### src/rtl/prbs_sat_cnt.sv
// prbs_sat_cnt: saturating up-counter with synchronous clear.
// A clear in the same cycle as an increment yields the increment amount.
//   clk, rst_n  clock, async active-low reset
//   clr         synchronous clear
//   inc         amount to add this cycle (0 = hold)
//   cnt         registered count, saturates at 2^CNT_W-1
module prbs_sat_cnt #(
   parameter int CNT_W = 16,
   parameter int INC_W = 1
) (
   input  logic             clk,
   input  logic             rst_n,
   input  logic             clr,
   input  logic [INC_W-1:0] inc,
   output logic [CNT_W-1:0] cnt
);

   // One guard bit above the wider operand so the sum never wraps.
   localparam int SUM_W = ((CNT_W > INC_W) ? CNT_W : INC_W) + 1;
   localparam logic [CNT_W-1:0] CNT_MAX   = {CNT_W{1'b1}};
   localparam logic [SUM_W-1:0] CNT_MAX_S = SUM_W'(CNT_MAX);

   logic [CNT_W-1:0] cnt_q, cnt_d, base;
   logic [SUM_W-1:0] sum;

   always_comb begin
      base  = clr ? '0 : cnt_q;
      sum   = SUM_W'(base) + SUM_W'(inc);
      cnt_d = (sum > CNT_MAX_S) ? CNT_MAX : sum[CNT_W-1:0];
   end

   always_ff @(posedge clk or negedge rst_n) begin
      if (!rst_n) cnt_q <= '0;
      else        cnt_q <= cnt_d;
   end

   assign cnt = cnt_q;

endmodule

### config.mk
export PLATFORM = ihp-sg13g2
export DESIGN_NAME = prbs_sat_cnt
export DESIGN_NICKNAME = d
export VERILOG_FILES = /design/src/rtl/prbs_sat_cnt.sv
export SDC_FILE = /design/constraint.sdc
export NUM_CORES = 1
export LEC_CHECK = 0
export BUFFER_PORTS_ARGS = -buffer_cell sg13g2_buf_1
export CAP_MARGIN = 20
export CELL_PAD_IN_SITES_DETAIL_PLACEMENT = 1
export CELL_PAD_IN_SITES_GLOBAL_PLACEMENT = 1
export CORE_MARGIN = 24
export CORE_UTILIZATION = 35
export DETAILED_ROUTE_END_ITERATION = 10
export GPL_ROUTABILITY_DRIVEN = 0
export PLACE_DENSITY = 0.64
export SETUP_SLACK_MARGIN = 0.15
export SLEW_MARGIN = 10
export SYNTH_ARGS = -nofsm -noshare
export SYNTH_HDL_FRONTEND = slang
export SYNTH_SLANG_ARGS = --single-unit
### constraint.sdc
create_clock -name clk -period 1.6 [get_ports clk]
set_input_delay 0 -clock clk [delete_from_list [all_inputs] [get_ports clk]]
set_output_delay 0 -clock clk [all_outputs]
set_load 0.05 [all_outputs]
Yosys cells after proc, flatten, opt, wreduce, memory -nomap -nowiden
Cells that the tools add are included.
{"block": "totals", "word_cells": 5, "reg_bits": 16}
{"block": "op_classes", "add_sub_neg": 1, "n_mux": 2, "order_cmp": 1}
{"op": "$mux 16", "n": 2}
{"op": "$add 16x1->17", "n": 1}
{"op": "$gt 17x16->1 const B", "n": 1}

Logic depth before layout (Yosys ltp)
{"block": "logic_depth", "word_depth": 4, "ltp_mapped": 6, "ltp_nobuf": 4}

Least setup slack after synthesis
OpenSTA, ideal clock, no wires.
{"block": "synth_timing", "path_type": "flip-flop to flip-flop", "startpoint": "reg cnt_q[2] (netlist: cnt[2])", "endpoint": "reg cnt_q[13] (netlist: cnt[13])", "t_arrival_ps": 1234, "synth_period_minus_slack_ps": 1356, "path_buffers": 0, "setup_slack_ps": 244, "required_time_ps": 1478, "path_stages_with_launch": 5, "cell_sequence": "dfrbpq_1 > nand3_1 > nor4_2 > and2_1 > mux2_1"}
{"block": "synth_via", "elab_chain_len": 4}
{"element": "start: declaration", "line": "23", "source": "logic [CNT_W-1:0] cnt_q, cnt_d, base;"}
{"element": "start signal: assignment", "line": "34", "source": "else cnt_q <= cnt_d;"}
{"element": "$mux 16 (*)", "line": "27", "source": "base = clr ? '0 : cnt_q;"}
{"element": "$add 16x1->17 (*)", "line": "28", "source": "sum = SUM_W'(base) + SUM_W'(inc);"}
{"element": "$gt 17x16->1", "line": "29", "source": "cnt_d = (sum > CNT_MAX_S) ? CNT_MAX : sum[CNT_W-1:0];"}
{"element": "$mux 16 (*)", "line": "29"}
{"element": "via cnt_d[13]", "line": "23"}
The timed path passes the listed nets; every way through them passes the cells marked *.

Worst setup path in the final report
Same ends and word-level chain as after synthesis.

==> results.md <==
- Die area: ~13000 µm²
- Highest metal used: Metal4
- Horizontal die dimension: approximately 110 µm
- Final Power: around 0.74 mW
- Synth Net Count: 92
- Worst IR drop on VDD: roughly 2300 µV
- Number of global-route vias before repair: 790
- Period utilisation layout: approximately four fifths
- Cell type with the highest aggregate area in the netlist: dfrbpq_1
- Data required time at the worst endpoint: 1680 ps
- Average via count per standard cell: around 6
- Data arrival time at the worst-slack endpoint: between 1000 and 1500 ps
- Yosys warning count: 1
- Flop and latch count out of synthesis: 16
- Routed wire length: 3050 µm
- Number of sinks driven by the clock tree: 16
- NumNets Final: roughly 130
- Number of gates given a new drive strength after cts: 0
- Final setup TNS: 0 ps
- Sequential cell area: 784 µm²
- Area Growth Syn to Fin: 15.7%
- Initial core utilization: 37.9%
- Count of endpoints failing setup in the final report: 0
- Setup repair bufs after CTS: 0
- First-pass GRT wire length: between 4000 and 5000 µm
- Ports placed on the boundary: 20
- Crit end category: register
- Cell total after placement: approximately 110
- Metal3 WL: between 1000 and 1500 µm
- Number of flip-flops in the largest register: 16
- Rows: 16
- Post-synthesis cell type count: 23
- Multi-input gate area: ~640 µm²
- Fill cell instance count of the final layout: ~290
- Clk root buf: buf_2
- Number of CTS-inserted buffers: 5
- Detailed-route via count: about 720
- Overall routing resource usage: between 3 and 4%
- Top fanout value on the critical path: 8
- Mean post-synth cell area: 17.0 µm²
- Top cells by area, synth: dfrbpq_1, a21oi_1, xnor2_1
- Largest net degree at the start of global routing: 9
- Area share of the leading cell type in the synthesized netlist: a little over half
- Total iterations of the first detailed-routing run: 4
- Estimated wirelength of the detail-placed design: roughly 2400 µm
- Detailed Route Iter0 Violations: 46
- Hold slack final: about 50 ps
- Port Buffer Count: 19
- Clock tree from TritonCTS: built
- Final hold violations: 0
- Average routed wire per standard cell: 25.7 µm
- Placeable core region: 3950 µm²
- Number of levels in the clock H-tree: 2
- Shortest clock period the worst path allows after layout: 1290 ps
- Number of standard cells after synthesis: between 80 and 90
- Metal4 layer wire length in the routed design: 31 µm
- RSZ-0062 raised after global routing: no
- Post-route ant nets: 0
- Number of hold buffers added after cts: 0
- Maximum clock skew at final layout: between 4 and 5 ps
- Share of layout cells above drive strength 1: under 10%
- Antenna violations before repair: 0
- Clock latency of the later-clocked register in the worst-skew pair: approximately 190 ps
- Slew margin rel.: 89.4%
- Y dimension of the die: 113 µm
- Number of diodes: 0
- TAP cells: 0
- Start-to-end type of the worst setup path: reg2reg
- Transition time at the pin with the least slew margin: 265 ps
- Number of buffers between clock root and the deepest sink: 2
- Worst Hold Class: in2reg
- Total leakage power: approximately 130 nW
- Finished Layout Cells: around 120
- Sequential share of the synthesized area: a little over half
- Residual DRC count: 0
- Pins over their fanout limit: 0
- Clock transition at the register clock pins on the worst setup and hold paths after CTS: approximately 50 ps
- Worst Setup Start Kind: register
- Synth Cell Area: 1500 µm²
- Count of final max-slew check failures: 0
- Max-Cap Viols: 0
- Metal2 wire length: between 1500 and 2000 µm
- Pwr per Cell Area: 427 nW/µm²
- Peak Freq: 0.776 GHz
- Core Util, Final: 43.8%
- Result of the run: complete, no violations
- Global route overflow: 0
- Reg-to-reg slack, setup: about 310 ps
## cells in the mapped netlist
cell and n:
dfrbpq_1 16, a21oi_1 13, nand3_1 8, inv_1 7
xnor2_1 6, nand2_1 5, nor2_1 4, nor4_1 4
a221oi_1 3, buf_1 3, nor2b_1 3, nor3_1 3
a21o_1 2, and2_1 2, and4_1 1, buf_4 1
mux2_1 1, nand2b_1 1, nand3b_1 1, nor4_2 1
o21ai_1 1, or2_1 1, xor2_1 1
## metal layers
| metal | track usage [%] | up-vias |
|---|---|---|
| Metal5 | 0 | - |
| Metal4 | 0 | 0 |
| Metal3 | 5.66 | 7 |
| Metal2 | 9.26 | 327 |
| Metal1 | - | 383 |
## critical path, cell delays in order, from the launching register on
cell and delay [ps]:
dfrbpq_1 230, nand3_1 230, nor4_2 200, buf_1 200, and2_1 170, mux2_1 170
## cell usage in the layout, fill, tap and decap left out
cell and count:
nand3_1 8, buf_1 29, nor2_1 4, a21oi_1 13
buf_2 5, nor4_1 4, mux2_1 1, nand3b_1 1
buf_4 1, nand2b_1 1, nand2_1 5, dfrbpq_1 16
nor3_1 3, and4_1 1, xnor2_1 6, a21o_1 2
o21ai_1 1, nor4_2 1, a221oi_1 3, nor2b_1 3
and2_1 2, or2_1 1, xor2_1 1, inv_1 7
## path summary, 6_finish.rpt
kind | startpoint | endpoint | depth (start not counted)
worst min register to register | cnt[11] | cnt[12] | 2
worst min-delay path | inc | cnt[0] | 3
max in group asynchronous | rst_n | cnt[9] | 2
worst max register to register | cnt[2] | cnt[13] | 5
worst max-delay path | cnt[2] | cnt[13] | 5
min in group asynchronous | rst_n | cnt[2] | 2
## logic make-up after synthesis
kind of cell / after synthesis / share of synthesized area, %
muxes: 1 / 1.21
DFF: 16 / 52.4
xor gates and xnor gates: 7 / 6.80
AOI/OAI and AO/OA: 19 / 13.1
and+or+nand+nor: 34 / 21.5
buffers and inverters: 11 / 4.98
## stage by stage
step	worst slack, ps	instance area, µm²
2_1_floorplan	244	1500
3_3_place_gp	308	1650
3_5_place_dp	261	1650
4_1_cts	244	1700
5_1_grt	199	1730
6_report	311	1730
## power by group
group | internal, mW | switching [mW]
logic | 0.0110 | 0.0270
registers | 0.544 | 0.00370
clock network | 0.0618 | 0.0909
## area by class of cell
type / instances / area share [%]
clock buffers: 5 / 2.62
inverters: 7 / 2.20
multi-input cells: 61 / 36.8
flip-flops and latches: 16 / 45.3
repair buffers: 30 / 13.0
Power figures use the tool's default switching activity.
